File: config.mk
export PLATFORM = asap7
export DESIGN_NAME = ps2_scan_decoder
export DESIGN_NICKNAME = d
export VERILOG_FILES = /design/src/rtl/ps2_scan_decoder.sv
export SDC_FILE = /design/constraint.sdc
export NUM_CORES = 1
export LEC_CHECK = 0
export BUFFER_PORTS_ARGS = -buffer_cell BUFx2_ASAP7_75t_R
export CORE_ASPECT_RATIO = 1.1
export CORE_MARGIN = 1
export CORE_UTILIZATION = 59
export CORNER = TC
export CTS_BUF_LIST = BUFx4_ASAP7_75t_R BUFx8_ASAP7_75t_R
export DETAILED_ROUTE_END_ITERATION = 7
export GPL_TIMING_DRIVEN = 0
export PLACE_DENSITY = 0.8
export SYNTH_ARGS = -nofsm -noshare
export SYNTH_HDL_FRONTEND = slang
export SYNTH_SLANG_ARGS = --single-unit
File: constraint.sdc
# times in ps, capacitances in fF
create_clock -name Clock_50 -period 840 [get_ports Clock_50]
set_input_delay 84 -clock Clock_50 [delete_from_list [all_inputs] [get_ports Clock_50]]
set_output_delay 84 -clock Clock_50 [all_outputs]
set_load 2 [all_outputs]
File: src/rtl/ps2_scan_decoder.sv
// PS/2 keyboard receiver: synchronizes and filters the raw lines, frames 11-bit words
// and folds the E0/F0 prefixes into a single make/break scan-code event.
module ps2_scan_decoder #(
  parameter int TIMEOUT_CYCLES = 10000,
  parameter int FILTER_LEN     = 4
) (
  input  logic       Clock_50,
  input  logic       Reset,
  input  logic       PS2_clock,
  input  logic       PS2_data,
  output logic [7:0] PS2_code,
  output logic       PS2_code_ready,
  output logic       PS2_make_code,
  output logic       PS2_extended,
  output logic       PS2_frame_error
);

  localparam int TW = $clog2(TIMEOUT_CYCLES);
  localparam int FW = $clog2(FILTER_LEN + 1);
  localparam logic [TW-1:0] TIMER_MAX = TW'(TIMEOUT_CYCLES - 1);
  localparam logic [FW-1:0] FILT_MAX  = FW'(FILTER_LEN - 1);

  typedef enum logic [1:0] {S_IDLE, S_DATA, S_PARITY, S_STOP} state_t;

  state_t        state;
  state_t        next_state;
  logic          clk_meta;
  logic          clk_sync;
  logic          data_meta;
  logic          data_sync;
  logic          filt_level;
  logic          filt_prev;
  logic [FW-1:0] filt_cnt;
  logic [TW-1:0] timer;
  logic [2:0]    bit_cnt;
  logic [7:0]    shift;
  logic          parity_bit;
  logic          break_pending;
  logic          ext_pending;
  logic          fall;
  logic          frame_ok;
  logic          frame_good;
  logic          frame_bad;
  logic          timeout;

  assign fall     = filt_prev & ~filt_level;
  assign frame_ok = (^{shift, parity_bit}) & data_sync;

  // State register
  always_ff @(posedge Clock_50) begin
    if (Reset) begin
      state <= S_IDLE;
    end else begin
      state <= next_state;
    end
  end

  // Next state and frame verdicts; a falling edge outranks a simultaneous timeout
  always_comb begin
    next_state = state;
    frame_good = 1'b0;
    frame_bad  = 1'b0;
    timeout    = 1'b0;
    if (fall) begin
      case (state)
        S_IDLE: begin
          if (!data_sync) begin
            next_state = S_DATA;
          end else begin
            next_state = S_IDLE;
          end
        end
        S_DATA: begin
          if (bit_cnt == 3'd7) begin
            next_state = S_PARITY;
          end else begin
            next_state = S_DATA;
          end
        end
        S_PARITY: next_state = S_STOP;
        S_STOP: begin
          next_state = S_IDLE;
          if (frame_ok) begin
            frame_good = 1'b1;
          end else begin
            frame_bad = 1'b1;
          end
        end
        default: next_state = S_IDLE;
      endcase
    end else if (state != S_IDLE && timer == TIMER_MAX) begin
      timeout    = 1'b1;
      next_state = S_IDLE;
    end else begin
      next_state = state;
    end
  end

  // Input conditioning, frame datapath, prefix tracking and registered outputs
  always_ff @(posedge Clock_50) begin
    if (Reset) begin
      clk_meta        <= 1'b1;
      clk_sync        <= 1'b1;
      data_meta       <= 1'b1;
      data_sync       <= 1'b1;
      filt_level      <= 1'b1;
      filt_prev       <= 1'b1;
      filt_cnt        <= '0;
      timer           <= '0;
      bit_cnt         <= 3'd0;
      shift           <= 8'h00;
      parity_bit      <= 1'b0;
      break_pending   <= 1'b0;
      ext_pending     <= 1'b0;
      PS2_code        <= 8'h00;
      PS2_code_ready  <= 1'b0;
      PS2_make_code   <= 1'b0;
      PS2_extended    <= 1'b0;
      PS2_frame_error <= 1'b0;
    end else begin
      clk_meta  <= PS2_clock;
      clk_sync  <= clk_meta;
      data_meta <= PS2_data;
      data_sync <= data_meta;
      filt_prev <= filt_level;

      // The level flips only after FILTER_LEN consecutive disagreeing samples
      if (clk_sync != filt_level) begin
        if (filt_cnt == FILT_MAX) begin
          filt_level <= clk_sync;
          filt_cnt   <= '0;
        end else begin
          filt_cnt <= filt_cnt + 1'b1;
        end
      end else begin
        filt_cnt <= '0;
      end

      if (state == S_IDLE || fall || timeout) begin
        timer <= '0;
      end else begin
        timer <= timer + 1'b1;
      end

      if (state == S_IDLE) begin
        bit_cnt <= 3'd0;
      end else if (fall && state == S_DATA) begin
        shift   <= {data_sync, shift[7:1]};
        bit_cnt <= bit_cnt + 3'd1;
      end else begin
        bit_cnt <= bit_cnt;
      end

      if (fall && state == S_PARITY) begin
        parity_bit <= data_sync;
      end else begin
        parity_bit <= parity_bit;
      end

      PS2_code_ready  <= 1'b0;
      PS2_frame_error <= 1'b0;
      if (frame_good) begin
        if (shift == 8'hF0) begin
          break_pending <= 1'b1;
        end else if (shift == 8'hE0) begin
          ext_pending <= 1'b1;
        end else begin
          PS2_code       <= shift;
          PS2_make_code  <= ~break_pending;
          PS2_extended   <= ext_pending;
          PS2_code_ready <= 1'b1;
          break_pending  <= 1'b0;
          ext_pending    <= 1'b0;
        end
      end else if (frame_bad || timeout) begin
        PS2_frame_error <= 1'b1;
        break_pending   <= 1'b0;
        ext_pending     <= 1'b0;
      end else begin
        break_pending <= break_pending;
        ext_pending   <= ext_pending;
      end
    end
  end

endmodule

File: asap7_excerpts/config.mk
# Some lines of asap7/config.mk
# The design's config.mk overrides what is set with ?=.
export DONT_USE_CELLS          = *x1p*_ASAP7* *xp*_ASAP7*
export DONT_USE_CELLS          += SDF* ICG*
export IO_PLACER_H             ?= M4
export IO_PLACER_V             ?= M5
export PLACE_DENSITY ?= 0.60
export MIN_ROUTING_LAYER       ?= M2
export MIN_CLK_ROUTING_LAYER   ?= M4
export MAX_ROUTING_LAYER       ?= M7
File: asap7_excerpts/tech.lef
# Some lines of asap7/lef/asap7_tech_1x_201209.lef
LAYER M1
  TYPE ROUTING ;
  DIRECTION VERTICAL ;
  PITCH 0.036 ;
  WIDTH 0.018 ;
END M1
LAYER M2
  TYPE ROUTING ;
  DIRECTION HORIZONTAL ;
  WIDTH 0.018 ;
  PITCH 0.045 0.036 ;
END M2
LAYER M3
  TYPE ROUTING ;
  DIRECTION VERTICAL ;
  PITCH 0.036 ;
  WIDTH 0.018 ;
END M3
LAYER M4
  TYPE ROUTING ;
  DIRECTION HORIZONTAL ;
  PITCH 0.048 ;
  WIDTH 0.024 ;
END M4
LAYER M5
  TYPE ROUTING ;
  DIRECTION VERTICAL ;
  PITCH 0.048 ;
  WIDTH 0.024 ;
END M5
LAYER M6
  TYPE ROUTING ;
  DIRECTION HORIZONTAL ;
  PITCH 0.064 ;
  WIDTH 0.032 ;
END M6
LAYER M7
  TYPE ROUTING ;
  DIRECTION VERTICAL ;
  PITCH 0.064 ;
  WIDTH 0.032 ;
  TYPE ROUTING ;
  DIRECTION VERTICAL ;
END M7
# Some lines of asap7/lef/asap7sc7p5t_28_R_1x_220121a.lef
SITE asap7sc7p5t
  CLASS CORE ;
  SIZE 0.054 BY 0.270 ;
END asap7sc7p5t
File: asap7_excerpts/setRC.tcl
# Some lines of asap7/setRC.tcl
# Resistance in kohm and capacitance in fF, per um of wire. Final timing uses extracted values instead.
set_layer_rc -layer M2 -resistance 4.62311E-02 -capacitance 1.84542E-01
set_layer_rc -layer M3 -resistance 3.63251E-02 -capacitance 1.53955E-01
set_layer_rc -layer M4 -resistance 2.03083E-02 -capacitance 1.89434E-01
set_layer_rc -layer M5 -resistance 1.93005E-02 -capacitance 1.71593E-01
set_layer_rc -layer M6 -resistance 1.18619E-02 -capacitance 1.76146E-01
set_layer_rc -layer M7 -resistance 1.25311E-02 -capacitance 1.47030E-01
set_wire_rc -signal -resistance 3.23151E-02 -capacitance 1.73323E-01
set_wire_rc -clock -resistance 5.13971E-02 -capacitance 1.44549E-01
File: asap7_excerpts/cells.lib
/* An excerpt, not the whole library; the values are those that the flow read. Cells: for some kinds
   of gate, the type with the most total area after synthesis of the first run. Some cells of the
   worst setup path after synthesis of the first run are included. Some of that path's arcs have
   their delay table, in full. Further tables are examples, with their first few index points only.
   All files have the units and conditions of the first. Other cells, attributes and tables are
   omitted. */
/* asap7/lib/NLDM/asap7sc7p5t_AO_RVT_TT_nldm_211120.lib.gz */
library (asap7sc7p5t_AO_RVT_TT_nldm_211120) {
  delay_model : table_lookup;
  capacitive_load_unit (1,ff);
  leakage_power_unit : "1pW";
  time_unit : "1ps";
  voltage_unit : "1V";
  input_threshold_pct_fall : 50;
  input_threshold_pct_rise : 50;
  nom_temperature : 25;
  nom_voltage : 0.7;
  output_threshold_pct_fall : 50;
  output_threshold_pct_rise : 50;
  slew_lower_threshold_pct_fall : 10;
  slew_lower_threshold_pct_rise : 10;
  slew_upper_threshold_pct_fall : 90;
  slew_upper_threshold_pct_rise : 90;
  operating_conditions (PVT_0P7V_25C) {
    process : 1;
    temperature : 25;
    voltage : 0.7;
  }
  cell (AOI211x1_ASAP7_75t_R) {
    area : 0.17496;
    leakage_power () {
      value : 89.8689;
    }
    pin (Y) {
      direction : output;
      function : "(!A1 * !B * !C) + (!A2 * !B * !C)";
    }
    pin (A1) {
      direction : input;
      capacitance : 0.821352;
      rise_capacitance : 0.813361;
      fall_capacitance : 0.821352;
    }
    pin (A2) {
      direction : input;
      capacitance : 0.905058;
      rise_capacitance : 0.889274;
      fall_capacitance : 0.905058;
    }
    pin (B) {
      direction : input;
      capacitance : 0.880672;
      rise_capacitance : 0.866963;
      fall_capacitance : 0.880672;
    }
    pin (C) {
      direction : input;
      capacitance : 0.96419;
      rise_capacitance : 0.96419;
      fall_capacitance : 0.96351;
    }
  }
}
/* asap7/lib/NLDM/asap7sc7p5t_SEQ_RVT_TT_nldm_220123.lib */
library (asap7sc7p5t_SEQ_RVT_TT_nldm_220123) {
  lu_table_template (delay_template_7x7) {
    variable_1 : input_net_transition;
    variable_2 : total_output_net_capacitance;
  }
  power_lut_template (passive_power_template_7x1) {
    variable_1 : input_transition_time;
  }
  cell (DFFHQNx1_ASAP7_75t_R) {
    area : 0.2916;
    leakage_power () {
      value : 229.737;
    }
    pin (QN) {
      direction : output;
      function : "IQN";
      timing () {
        related_pin : "CLK";
        timing_sense : non_unate;
        timing_type : rising_edge;
        cell_fall (delay_template_7x7) {
          index_1 ("5, 10, 20, 40, 80, 160, 320");
          index_2 ("0.72, 1.44, 2.88, 5.76, 11.52, 23.04, 46.08");
          values ( \
            "45.3965, 50.6291, 58.9449, 71.3712, 92.0028, 130.155, 205.035", \
            "47.1353, 52.3665, 60.6831, 73.1098, 93.7363, 131.906, 206.78", \
            "50.4067, 55.6394, 63.9543, 76.3841, 97.0178, 135.181, 210.049", \
            "56.0443, 61.2689, 69.5821, 82.014, 102.663, 140.816, 215.688", \
            "63.7522, 69.0054, 77.3232, 89.7627, 110.403, 148.556, 223.446", \
            "74.2208, 79.4393, 87.7537, 100.194, 120.85, 159.017, 233.905", \
            "88.24, 93.4425, 101.744, 114.199, 134.848, 173.039, 247.907" \
          );
        }
      }
    }
    pin (CLK) {
      direction : input;
      capacitance : 0.474736;
      rise_capacitance : 0.474467;
      fall_capacitance : 0.474736;
      internal_power () {
        when : "(!D * !QN)";
        fall_power (passive_power_template_7x1) {
          index_1 ("5, 10, 20");
          values ( \
            "0.573837, 0.570405, 0.564506" \
          );
        }
      }
    }
    pin (D) {
      direction : input;
      capacitance : 0.558822;
      rise_capacitance : 0.558822;
      fall_capacitance : 0.555706;
    }
    ff (IQN,IQNN) {
      clocked_on : "CLK";
      next_state : "!D";
    }
  }
}
/* asap7/lib/NLDM/asap7sc7p5t_SIMPLE_RVT_TT_nldm_211120.lib.gz */
library (asap7sc7p5t_SIMPLE_RVT_TT_nldm_211120) {
  lu_table_template (delay_template_7x7_x1) {
    variable_1 : input_net_transition;
    variable_2 : total_output_net_capacitance;
  }
  cell (AND3x1_ASAP7_75t_R) {
    area : 0.08748;
    leakage_power () {
      value : 100.76;
    }
    pin (Y) {
      direction : output;
      function : "(A * B * C)";
    }
    pin (A) {
      direction : input;
      capacitance : 0.589755;
      rise_capacitance : 0.589102;
      fall_capacitance : 0.589755;
    }
    pin (B) {
      direction : input;
      capacitance : 0.553015;
      rise_capacitance : 0.553015;
      fall_capacitance : 0.541101;
    }
    pin (C) {
      direction : input;
      capacitance : 0.55229;
      rise_capacitance : 0.55229;
      fall_capacitance : 0.539277;
    }
  }
  cell (NAND2x1_ASAP7_75t_R) {
    area : 0.08748;
    leakage_power () {
      value : 91.2355;
    }
    pin (Y) {
      direction : output;
      function : "(!A) + (!B)";
    }
    pin (A) {
      direction : input;
      capacitance : 0.990183;
      rise_capacitance : 0.990183;
      fall_capacitance : 0.953971;
    }
    pin (B) {
      direction : input;
      capacitance : 0.990331;
      rise_capacitance : 0.988843;
      fall_capacitance : 0.990331;
    }
  }
  cell (OR5x1_ASAP7_75t_R) {
    area : 0.11664;
    pin (Y) {
      direction : output;
      function : "(A) + (B) + (C) + (D) + (E)";
      timing () {
        related_pin : "A";
        timing_sense : positive_unate;
        timing_type : combinational;
        cell_fall (delay_template_7x7_x1) {
          index_1 ("5, 10, 20, 40, 80, 160, 320");
          index_2 ("0.72, 1.44, 2.88, 5.76, 11.52, 23.04, 46.08");
          values ( \
            "36.8071, 41.353, 48.6272, 60.4878, 81.0012, 119.188, 194.038", \
            "37.5952, 42.1319, 49.4016, 61.2732, 81.7868, 119.969, 194.811", \
            "39.6662, 44.2094, 51.4692, 63.3391, 83.8925, 122.037, 196.901", \
            "45.0645, 49.4377, 56.6735, 68.7139, 89.2753, 127.391, 202.287", \
            "54.0777, 58.7202, 66.1094, 78.1715, 98.5103, 136.784, 211.576", \
            "67.3983, 72.0429, 79.4528, 91.5553, 112.456, 150.986, 225.877", \
            "86.2569, 91.3005, 98.9752, 111.239, 132.192, 170.899, 246.521" \
          );
        }
      }
    }
    pin (A) {
      direction : input;
      capacitance : 0.516661;
      rise_capacitance : 0.516661;
      fall_capacitance : 0.515297;
    }
    pin (B) {
      direction : input;
      capacitance : 0.469667;
      rise_capacitance : 0.458156;
      fall_capacitance : 0.469667;
    }
    pin (C) {
      direction : input;
      capacitance : 0.468006;
      rise_capacitance : 0.456165;
      fall_capacitance : 0.468006;
    }
    pin (D) {
      direction : input;
      capacitance : 0.468636;
      rise_capacitance : 0.457041;
      fall_capacitance : 0.468636;
    }
    pin (E) {
      direction : input;
      capacitance : 0.505944;
      rise_capacitance : 0.493509;
      fall_capacitance : 0.505944;
    }
  }
}
---- Use of the excerpt's cells after synthesis of the first run ----
cells by type
  library cell                   count  area (µm²)
  DFFHQNx1                       51     14.872
  AOI211x1                       11     1.925
  NAND2x1                        21     1.837
  AND3x1                         20     1.750
  OR5x1                          3      0.350
  types not in the excerpt (21)  129    11.635
  total                          235    32.368

---- Worst setup path after synthesis of the first run, arc by arc ----
No wires, ideal clock.
start of the path
  kind .................................... register to register
  clock arrival at the launching flip-flop .. 0.0 ps
arc by arc
  library cell  timing arc  edge in and out  input slew (ps)  fanout  load (fF)  cell delay (ps)
  DFFHQNx1      CLK to QN   rise to fall     0.0              6       4.19       62.8
  OR5x1         A to Y      fall to fall     43.2             5       3.11       58.4
  OR5x1         E to Y      fall to fall     33.2             4       2.60       61.0
  OR3x1         C to Y      fall to fall     29.7             3       2.05       39.1
  OR2x2         B to Y      fall to fall     21.2             4       3.01       31.4
  XOR2x2        B to Y      fall to rise     16.7             1       0.53       34.2
  AND2x2        B to Y      rise to rise     9.3              1       0.56       18.6
end of the path
  arrival ................................. 305.4 ps
  required time ........................... 822.7 ps
  slack ................................... 517.2 ps

==> run_results.csv, run 1 <==
group,metric,value,unit
placed_design,dpl-instance-area,35.0,sq um
logic_synthesis,synth_warnings,1,
logic_synthesis,synth_area_leaders,"DFFHQNx1 (46%), AOI211x1 (5.9%), NAND2x1 (5.7%), AND3x1 (5.4%), INVx1 (4.3%)",
logic_synthesis,yosysTopAreaCell,"DFFHQNx1",
finish,fin_util,67.3,%
logic_synthesis,synth_cells,235,
critical_path,critPathMaxFanout,6,
logic_synthesis,ys_types,26,
clock_network,cts_root_buf,"BUFx4",
logic_synthesis,syn_area,32.4,sq um
finish,diodes,0,
die,die_area,88.5,sq um
finish,area_delta_synth_final,10.3,%
flow_run,maxCapViolCount,0,
die,start_util,61.0,%
clock_network,clockBufferDepth,2,
logic_synthesis,async_flop_share,0,%
power_and_ir_drop,p_comb_share,1.9,%
sta,whs,45.4,ps
global_routing,grt_pass1_wl,751,um
sta,tightestPinTransition,57.2,ps
routing,wl_m3,215,um
routing,dr_wl_m4,35,um
logic_synthesis,avgSynthCellArea,0.138,sq um
power_and_ir_drop,switching_share,20.9,%
logic_synthesis,synth.ff_latch_count,51,
critical_path,critPathTopFamily,"simple AND/OR/NAND/NOR gates",
global_routing,grt_overflow,0,
critical_path,cp_common_cell,"OR5x1",
critical_path,startpoint_type,"flip-flop",
clock_network,postCtsHoldBufs,0,
sta,fin_crit,339,ps
routing,vias,1910,
sta,setup_viol,0,
clock_network,h-tree-depth,2,
routing,drcViolationCount,0,
logic_synthesis,synth_top_area_share,45.9,%
sta,rsz0062_at_grt,"false",
global_routing,grt_pass1_vias,1798,
power_and_ir_drop,leakage,32.5,nW
global_routing,grt_usage,6.58,%
sta,slew_headroom,82.1,%
critical_path,critPathMaxStageDelay,73,ps
routing,dr.pass1.iters,3,
clock_network,cts_resized,0,
hold_path,hold_path.class,"reg -> reg",
routing,drt_first_iter_violations,50,
critical_path,end_kind,"flip-flop",
critical_path,cp.arrival,386,ps
critical_path,worstPathCellList,"OR5x1 -> OR5x1 -> OR3x1 -> OR2x2 -> XOR2x2 -> AND2x2",
power_and_ir_drop,p_clk_share,31.9,%
logic_synthesis,ys_top_cells_by_count,"DFFHQNx1 (51), INVx1 (32), NAND2x1 (21)",
finish,finalInstanceArea,35.7,sq um
clock_network,cts_setup_buffers,0,
clock_network,cts_sinks,51,
power_and_ir_drop,vdd_drop_max,0.909,mV
clock_network,cts_tree,"done",
logic_synthesis,yosysSeqAreaShare,45.9,%
routing,wl_m2,183,um
logic_synthesis,synth_nets,239,
sta,max_freq,2950,MHz
power_and_ir_drop,p_per_area,3040,nW/um^2
die,die_h,9.77,um
global_routing,grt_max_degree,15,
placed_design,hpwl,333,um
clock_network,clk_pin_slew,26,ps
placed_design,place_congestion,0.510,
sta,fin_skew,3.61,ps
routing,via_per_inst,6.12,
critical_path,path_buf_inv,0,
sta,finalCritPeriodShare,40.4,%
routing,finalWirelength,442,um
die,fp.dieW,9.06,um
routing,top_layer,"M5",
placed_design,io_buffers,14,
sta,hold_violations,0,
finish,layout-drive-gt1-share,29.3,%
critical_path,critical_path_class,"reg -> reg",
status,status,"finished, final reports clean",
finish,final_nets,260,
routing,wire_per_inst,1.42,um
sta,drv_slew,0,
die,io_pins,16,
die,coreArea,53.1,sq um
clock_network,insertion_delay,57,ps
die,rows,28,
power_and_ir_drop,internal_power,0.0000858,W
critical_path,cp.required,887,ps
clock_network,numCtsBuffers,5,
logic_synthesis,ys.flop_type,"DFFHQNx1",
sta,setup_tns,0,ps
power_and_ir_drop,p_sw,0.0000227,W
critical_path,cpMaxStageDelayCell,"DFFHQNx1",
logic_synthesis,yosysMostFrequentCell,"DFFHQNx1",
routing,ant_nets,0,
power_and_ir_drop,pwr-share-seq,66.1,%
placed_design,pre_cts_ws,502,ps
sta,worst_slack,501,ps
worst paths after layout:
path / startpoint / to / slack, ps / depth (start not counted)
worst max-delay path: timer[0] / timer[12] / 501 / 6
worst min register to register: data_meta / data_sync / 45 / 1
worst min-delay path: data_meta / data_sync / 45 / 1
worst max register to register: timer[0] / timer[12] / 501 / 6
cell type report:
| type | instances | area, sq um |
|---|---|---|
| plain buffers | 12 | 0.889 |
| inverters | 32 | 1.40 |
| clock buffers | 6 | 0.612 |
| repair buffers | 14 | 1.02 |
| flip-flops and latches | 51 | 14.9 |
| clock inverters | 1 | 0.0729 |
| well taps | 56 | 1.63 |
| fillers | 289 | 17.4 |
| multi-input cells | 140 | 15.2 |
power by group through the flow:
stage / sequential [W] / combinational, W / clock, W
after floorplan: 0.0000748 / 0.00000171 / 0
after global placement: 0.0000749 / 0.00000207 / 0
after detailed placement: 0.0000749 / 0.00000212 / 0
after CTS: 0.0000717 / 0.00000212 / 0.0000353
after global routing: 0.0000717 / 0.00000220 / 0.0000368
final: 0.0000717 / 0.00000210 / 0.0000347
kinds of logic (layout without fill, tap and decap cells):
group	after synthesis	in the layout	synth area share (%)
and+or+nand+nor	87	87	24.8
AOI/OAI and AO/OA	40	40	15.7
xor gates and xnor gates	13	13	6.44
DFF	51	51	45.9
buffers and inverters	44	65	7.07
cells in the final DEF, fill, tap and decap left out:
cell,synthesis,routed
OR5x1,3,3
OA21x2,3,3
OA211x2,10,10
BUFx4,0,6
AND5x1,1,1
OA33x2,1,1
XOR2x2,6,6
AOI211x1,11,11
OR4x1,3,3
BUFx3,1,1
INVx3,0,1
INVx1,32,32
AO21x1,9,9
AND3x1,20,20
NAND2x1,21,21
BUFx2,11,25
AND3x2,1,1
OAI22x1,2,2
OR3x1,9,9
OR2x2,8,8
NOR2x1,2,2
AND4x1,12,12
XNOR2x2,7,7
NAND3x1,1,1
DFFHQNx1,51,51
OAI21x1,3,3
AOI21x1,1,1
AND2x2,6,6
state kept, by name, indices dropped and copies added (netlist names), 2 cells and up:
signal    count
shift         8
PS2_code      8
timer        14
filt_cnt      3
bit_cnt       3
state         2
through the flow:
stage,power [W],std cells
after global routing,0.000111,312
after floorplan,0.0000765,235
after global placement,0.0000769,305
final,0.000109,312
after detailed placement,0.0000770,305
after CTS,0.000109,312
worst register-to-register path, delay by kind of cell, from the launching register on:
family | cells | stage delay (ps)
simple gates | 5 | 220
xor+xnor | 1 | 36
flops | 1 | 73
per-layer routing:
layer  GRT usage, %  up-vias
M5             1.84        0
M7                0        -
M4             2.69       10
M2             14.9     1014
M3             12.8       46
M1                -      840
M6                0        0
Note: power is estimated with default switching activity, not from simulation.
==> run 2, diff against run 1 <==
--- a/config.mk
+++ b/config.mk
@@ -8,12 +8,12 @@
 export BUFFER_PORTS_ARGS = -buffer_cell BUFx2_ASAP7_75t_R
 export CORE_ASPECT_RATIO = 1.1
 export CORE_MARGIN = 1
-export CORE_UTILIZATION = 59
+export CORE_UTILIZATION = 56
 export CORNER = TC
 export CTS_BUF_LIST = BUFx4_ASAP7_75t_R BUFx8_ASAP7_75t_R
 export DETAILED_ROUTE_END_ITERATION = 7
 export GPL_TIMING_DRIVEN = 0
-export PLACE_DENSITY = 0.8
+export PLACE_DENSITY = 0.79
 export SYNTH_ARGS = -nofsm -noshare
 export SYNTH_HDL_FRONTEND = slang
 export SYNTH_SLANG_ARGS = --single-unit
==> constraint.sdc (replaced) <==
# times in ps, capacitances in fF
create_clock -name Clock_50 -period 290 [get_ports Clock_50]
set_input_delay 29 -clock Clock_50 [delete_from_list [all_inputs] [get_ports Clock_50]]
set_output_delay 29 -clock Clock_50 [all_outputs]
set_load 2 [all_outputs]
==> run_results.csv, run 2 (synthesis gave the netlist of run 1 again) <==
group,metric,value,unit
critical_path,startpoint_type,"flip-flop",
clock_network,cts_root_buf,"BUFx4",
sta,rsz0062_at_grt,"true",
routing,drcViolationCount,0,
placed_design,dpl-instance-area,35.1,sq um
global_routing,grt_pass1_wl,833,um
flow_run,maxCapViolCount,0,
finish,final_nets,280,
hold_path,hp-start,"PS2_clock",
routing,drt_first_iter_violations,24,
clock_network,numCtsBuffers,5,
critical_path,cp.arrival,345,ps
sta,hold_violations,0,
sta,drv_slew,0,
global_routing,grt_usage,6.75,%
hold_path,hold_path.class,"in -> reg",
global_routing,grt_overflow,0,
critical_path,reg2reg_depth,6,
sta,fin_skew,3.25,ps
clock_network,h-tree-depth,2,
finish,regArea,14.9,sq um
global_routing,grt_max_degree,14,
critical_path,end_kind,"flip-flop",
routing,ant_nets,0,
critical_path,critPathMaxFanout,5,
die,fp.dieW,9.25,um
clock_network,clk_pin_slew,25,ps
finish,multi_input_area,15.3,sq um
die,coreArea,56.2,sq um
critical_path,cp.required,336,ps
power_and_ir_drop,leakage,37.3,nW
finish,top_register,"timer",
die,rows,29,
status,status,"complete, but fails checks",
critical_path,cp-endpoint,"timer[12]",
clock_network,cts_sinks,51,
die,die_h,9.97,um
finish,diodes,0,
finish,layout-drive-gt1-share,34.5,%
finish,area_delta_synth_final,16.8,%
sta,whs,9.21,ps
finish,reg.largest.list,"timer (14), PS2_code (8), shift (8)",
sta,max_freq,3340,MHz
critical_path,startpoint,"timer[1]",
placed_design,place_congestion,0.547,
routing,finalWirelength,488,um
power_and_ir_drop,vdd_drop_max,2.63,mV
routing,wire_per_inst,1.47,um
critical_path,critical_path_class,"reg -> reg",
finish,final_cell_mix,"DFFHQNx1 (51), INVx1 (32), BUFx2 (25), NAND2x1 (21), AND3x1 (20)",
clock_network,clockBufferDepth,2,
status,failed_checks,"setup timing",
finish,largest_register_ffs,14,
placed_design,pre_cts_ws,-49.5,ps
sta,worst_slack,-9.31,ps
die,io_pins,16,
finish,fin_util,67.2,%
finish,finalInstanceArea,37.8,sq um
critical_path,r2r_setup_slack,-9,ps
critical_path,r2r-start,"timer[1]",
placed_design,hpwl,354,um
die,start_util,57.6,%
die,die_area,92.2,sq um
routing,vias,2030,
sta,setup_viol,1,
clock_network,insertion_delay,57,ps
global_routing,grt_pass1_vias,2023,
placed_design,io_buffers,14,
sta,fin_crit,299,ps
finish,layout_commonest_cell,"DFFHQNx1",
routing,via_per_inst,6.10,
power_and_ir_drop,power,0.000311,W
power_and_ir_drop,p_per_area,8220,nW/um^2
finish,fill_cells,284,
sta,finalCritPeriodShare,103,%
sta,tightestPinTransition,55.6,ps
routing,dr.pass1.iters,4,
clock_network,cts_tree,"done",
critical_path,reg2reg_to,"timer[12]",
sta,slew_headroom,82.6,%
==> run 2: final cells by class <==
class                      count  share of cell area, %
multi-input combinational    140                   40.6
buffer                        12                   2.78
tap                           58                   4.47
sequential                    51                   39.3
clock buffer                   6                   1.62
timing repair buffer          34                   7.52
inverter                      32                   3.70
==> run 2: report_power, final <==
part / internal (W) / leakage (nW) / switching, W
clock: 0.0000377 / 0.716 / 0.0000584
sequential: 0.000207 / 11.1 / 0.000000598
combinational: 0.00000280 / 25.4 / 0.00000380
==> run 2: layer usage <==
layer  wire length (um)  vias to the layer above  global-route usage, %
M1                    -                      878                      -
M2                  183                     1080                   13.2
M3                  276                       64                   15.8
M4                   22                        8                   2.06
M5                    5                        0                   1.39
M6                    0                        0                      0
M7                    0                        -                      0
==> run 2: critical path, stage by stage, from the launching register on <==
cell and delay, ps:
DFFHQNx1 58, OR5x1 63, OR5x1 49, OR3x1 34, OR2x2 31, XOR2x2 34, AND2x2 19
==> run 2: metrics by stage <==
step / std cells / setup TNS (ps)
3_5_place_dp: 307 / -154
6_report: 333 / -9.31
5_1_grt: 333 / -29.3
4_1_cts: 329 / -13.7
3_3_place_gp: 307 / -127
2_1_floorplan: 235 / -57.0
==> run 2: worst min path at each step <==
stage               cells past startpoint   endpoint
CTS                                     3   clk_meta
detailed placement                      1   clk_sync
global route                            3   clk_meta
global placement                        1  data_sync
finish                                  3   clk_meta
floorplan                               1   clk_meta
==> run 2: what timing repair did <==
action                                 in CTS  in global routing
pin swaps                                   4                 10
gates resized for setup                     2                 11
setup buffers                              13                  2
cloned                                      0                  2
endpoints found under the hold margin       5                  0
setup endpoints to repair                  15                 13
hold buffers                                3                  0
==> run 3, diff against run 2 <==
--- a/config.mk
+++ b/config.mk
@@ -6,14 +6,15 @@
 export NUM_CORES = 1
 export LEC_CHECK = 0
 export BUFFER_PORTS_ARGS = -buffer_cell BUFx2_ASAP7_75t_R
+export CAP_MARGIN = 20
 export CORE_ASPECT_RATIO = 1.1
 export CORE_MARGIN = 1
-export CORE_UTILIZATION = 56
+export CORE_UTILIZATION = 55
 export CORNER = TC
 export CTS_BUF_LIST = BUFx4_ASAP7_75t_R BUFx8_ASAP7_75t_R
 export DETAILED_ROUTE_END_ITERATION = 7
 export GPL_TIMING_DRIVEN = 0
-export PLACE_DENSITY = 0.79
+export PLACE_DENSITY = 0.78
 export SYNTH_ARGS = -nofsm -noshare
 export SYNTH_HDL_FRONTEND = slang
 export SYNTH_SLANG_ARGS = --single-unit
==> run_results.csv, run 3 (synthesis gave the netlist of run 1 again) <==
group,metric,value,unit
global_routing,grt_pass1_vias,1973,
routing,wl_m2,187,um
sta,finalCritPeriodShare,100,%
clock_network,numCtsBuffers,5,
critical_path,startpoint_type,"flip-flop",
critical_path,cp.required,339,ps
routing,drt_first_iter_violations,30,
die,fp.dieW,9.31,um
sta,drv_slew,0,
sta,setup_viol,1,
die,rows,29,
status,status,"complete, but fails checks",
global_routing,grt_usage,6.78,%
placed_design,place_congestion,0.544,
routing,wl_m3,261,um
global_routing,grt_pass1_wl,826,um
critical_path,critical_path_class,"reg -> reg",
finish,area_delta_synth_final,16.5,%
flow_run,maxCapViolCount,0,
critical_path,critPathMaxFanout,4,
routing,wire_per_inst,1.45,um
sta,fin_skew,3.63,ps
routing,via_per_inst,6.23,
routing,drcViolationCount,0,
finish,reg.largest.list,"timer (14), PS2_code (8), shift (8)",
status,failed_checks,"setup timing",
die,coreArea,56.7,sq um
die,start_util,57.1,%
hold_path,holdPathEnd,"data_meta",
power_and_ir_drop,power,0.000338,W
routing,ant_nets,0,
sta,worst_slack,-0.0863,ps
routing,vias,2073,
hold_path,hold_path.class,"in -> reg",
die,die_h,10.0,um
sta,max_freq,3450,MHz
clock_network,cts_tree,"done",
finish,layout-drive-gt1-share,34.2,%
finish,final_nets,278,
clock_network,clk_pin_slew,27,ps
clock_network,cts_sinks,51,
critical_path,end_kind,"flip-flop",
finish,layout_commonest_cell,"DFFHQNx1",
sta,tightestPinTransition,56.1,ps
sta,fin_crit,290,ps
sta,slew_headroom,82.5,%
finish,top_register,"timer",
clock_network,cts_root_buf,"BUFx4",
sta,setup_tns,-0.0863,ps
hold_path,hold_depth,3,
power_and_ir_drop,leakage,36.7,nW
sta,whs,7.21,ps
global_routing,grt_max_degree,15,
critical_path,r2r-start,"timer[0]",
die,die_area,93.6,sq um
routing,finalWirelength,483,um
routing,dr_wl_m4,23,um
global_routing,grt_overflow,0,
critical_path,cp.arrival,339,ps
critical_path,reg2reg_to,"timer[12]",
finish,largest_register_ffs,14,
clock_network,h-tree-depth,2,
finish,diodes,0,
placed_design,hpwl,344,um
critical_path,reg2reg_depth,6,
critical_path,startpoint,"timer[0]",
die,io_pins,16,
routing,dr.pass1.iters,3,
sta,hold_violations,0,
hold_path,hp-start,"PS2_data",
clock_network,insertion_delay,58,ps
power_and_ir_drop,vdd_drop_max,2.13,mV
finish,final_cell_mix,"DFFHQNx1 (51), INVx1 (32), BUFx2 (25), NAND2x1 (21), AND3x1 (20)",
placed_design,io_buffers,14,
critical_path,r2r_setup_slack,-0.09,ps
power_and_ir_drop,p_per_area,8950,nW/um^2
sta,rsz0062_at_grt,"true",
clock_network,clockBufferDepth,2,
finish,fin_util,66.5,%
==> run 3: where the power goes <==
group          switching (W)   total (W)  internal [W]  leakage, nW
logic             0.00000386  0.00000669    0.00000280         24.4
clock network      0.0000627    0.000123     0.0000605         1.19
registers        0.000000554    0.000208      0.000207         11.1
total              0.0000671    0.000338      0.000270         36.7
==> run 3: cell type report <==
class,instances,area [sq um]
Buffer,12,1.02
Timing Repair Buffer,32,2.55
Multi-Input combinational cell,140,15.2
Tap cell,58,1.69
Clock buffer,8,0.962
Fill cell,306,19.0
Sequential cell,51,14.9
Inverter,32,1.40
==> run 3: repair_timing <==
| item | CTS | global route |
|---|---|---|
| setup buffers | 13 | 2 |
| hold buffers | 3 | 0 |
| pin swaps | 5 | 5 |
| gates resized for setup | 0 | 6 |
| endpoints found under the hold margin | 5 | 0 |
| endpoints found under the setup margin | 15 | 16 |
==> run 3: layer usage <==
| metal | track usage [%] | vias to the layer above | share of wire (%) |
|---|---|---|---|
| M1 | - | 877 | - |
| M2 | 13.5 | 1127 | 39 |
| M3 | 15.0 | 57 | 54 |
| M4 | 2.27 | 12 | 4.8 |
| M5 | 2.07 | 0 | 2.3 |
| M6 | 0 | 0 | 0 |
| M7 | 0 | - | 0 |
==> run 3: how the worst max path moves through the flow <==
stage	to	slack, ps	depth (start not counted)
after floorplan	timer[12]	-33	6
after detailed placement	timer[12]	-49	6
after global placement	timer[12]	-46	6
after global routing	timer[12]	-5	6
final	timer[12]	-0.09	6
after CTS	timer[12]	-0.2	6
==> run 3: critical path: stages (launching register included) <==
cell	delay [ps]
DFFHQNx1	59
OR5x1	53
OR5x1	45
OR3x1	38
OR2x2	32
XOR2x2	34
AND2x2	19
==> run 3: per-stage QoR <==
stage                     cells  setup slack (ps)  cell area [sq um]
after floorplan             235             -32.8               32.4
after global placement      307             -45.8               35.1
after detailed placement    307             -48.9               35.1
after CTS                   331            -0.199               37.4
after global routing        333             -4.71               37.7
final                       333           -0.0863               37.7
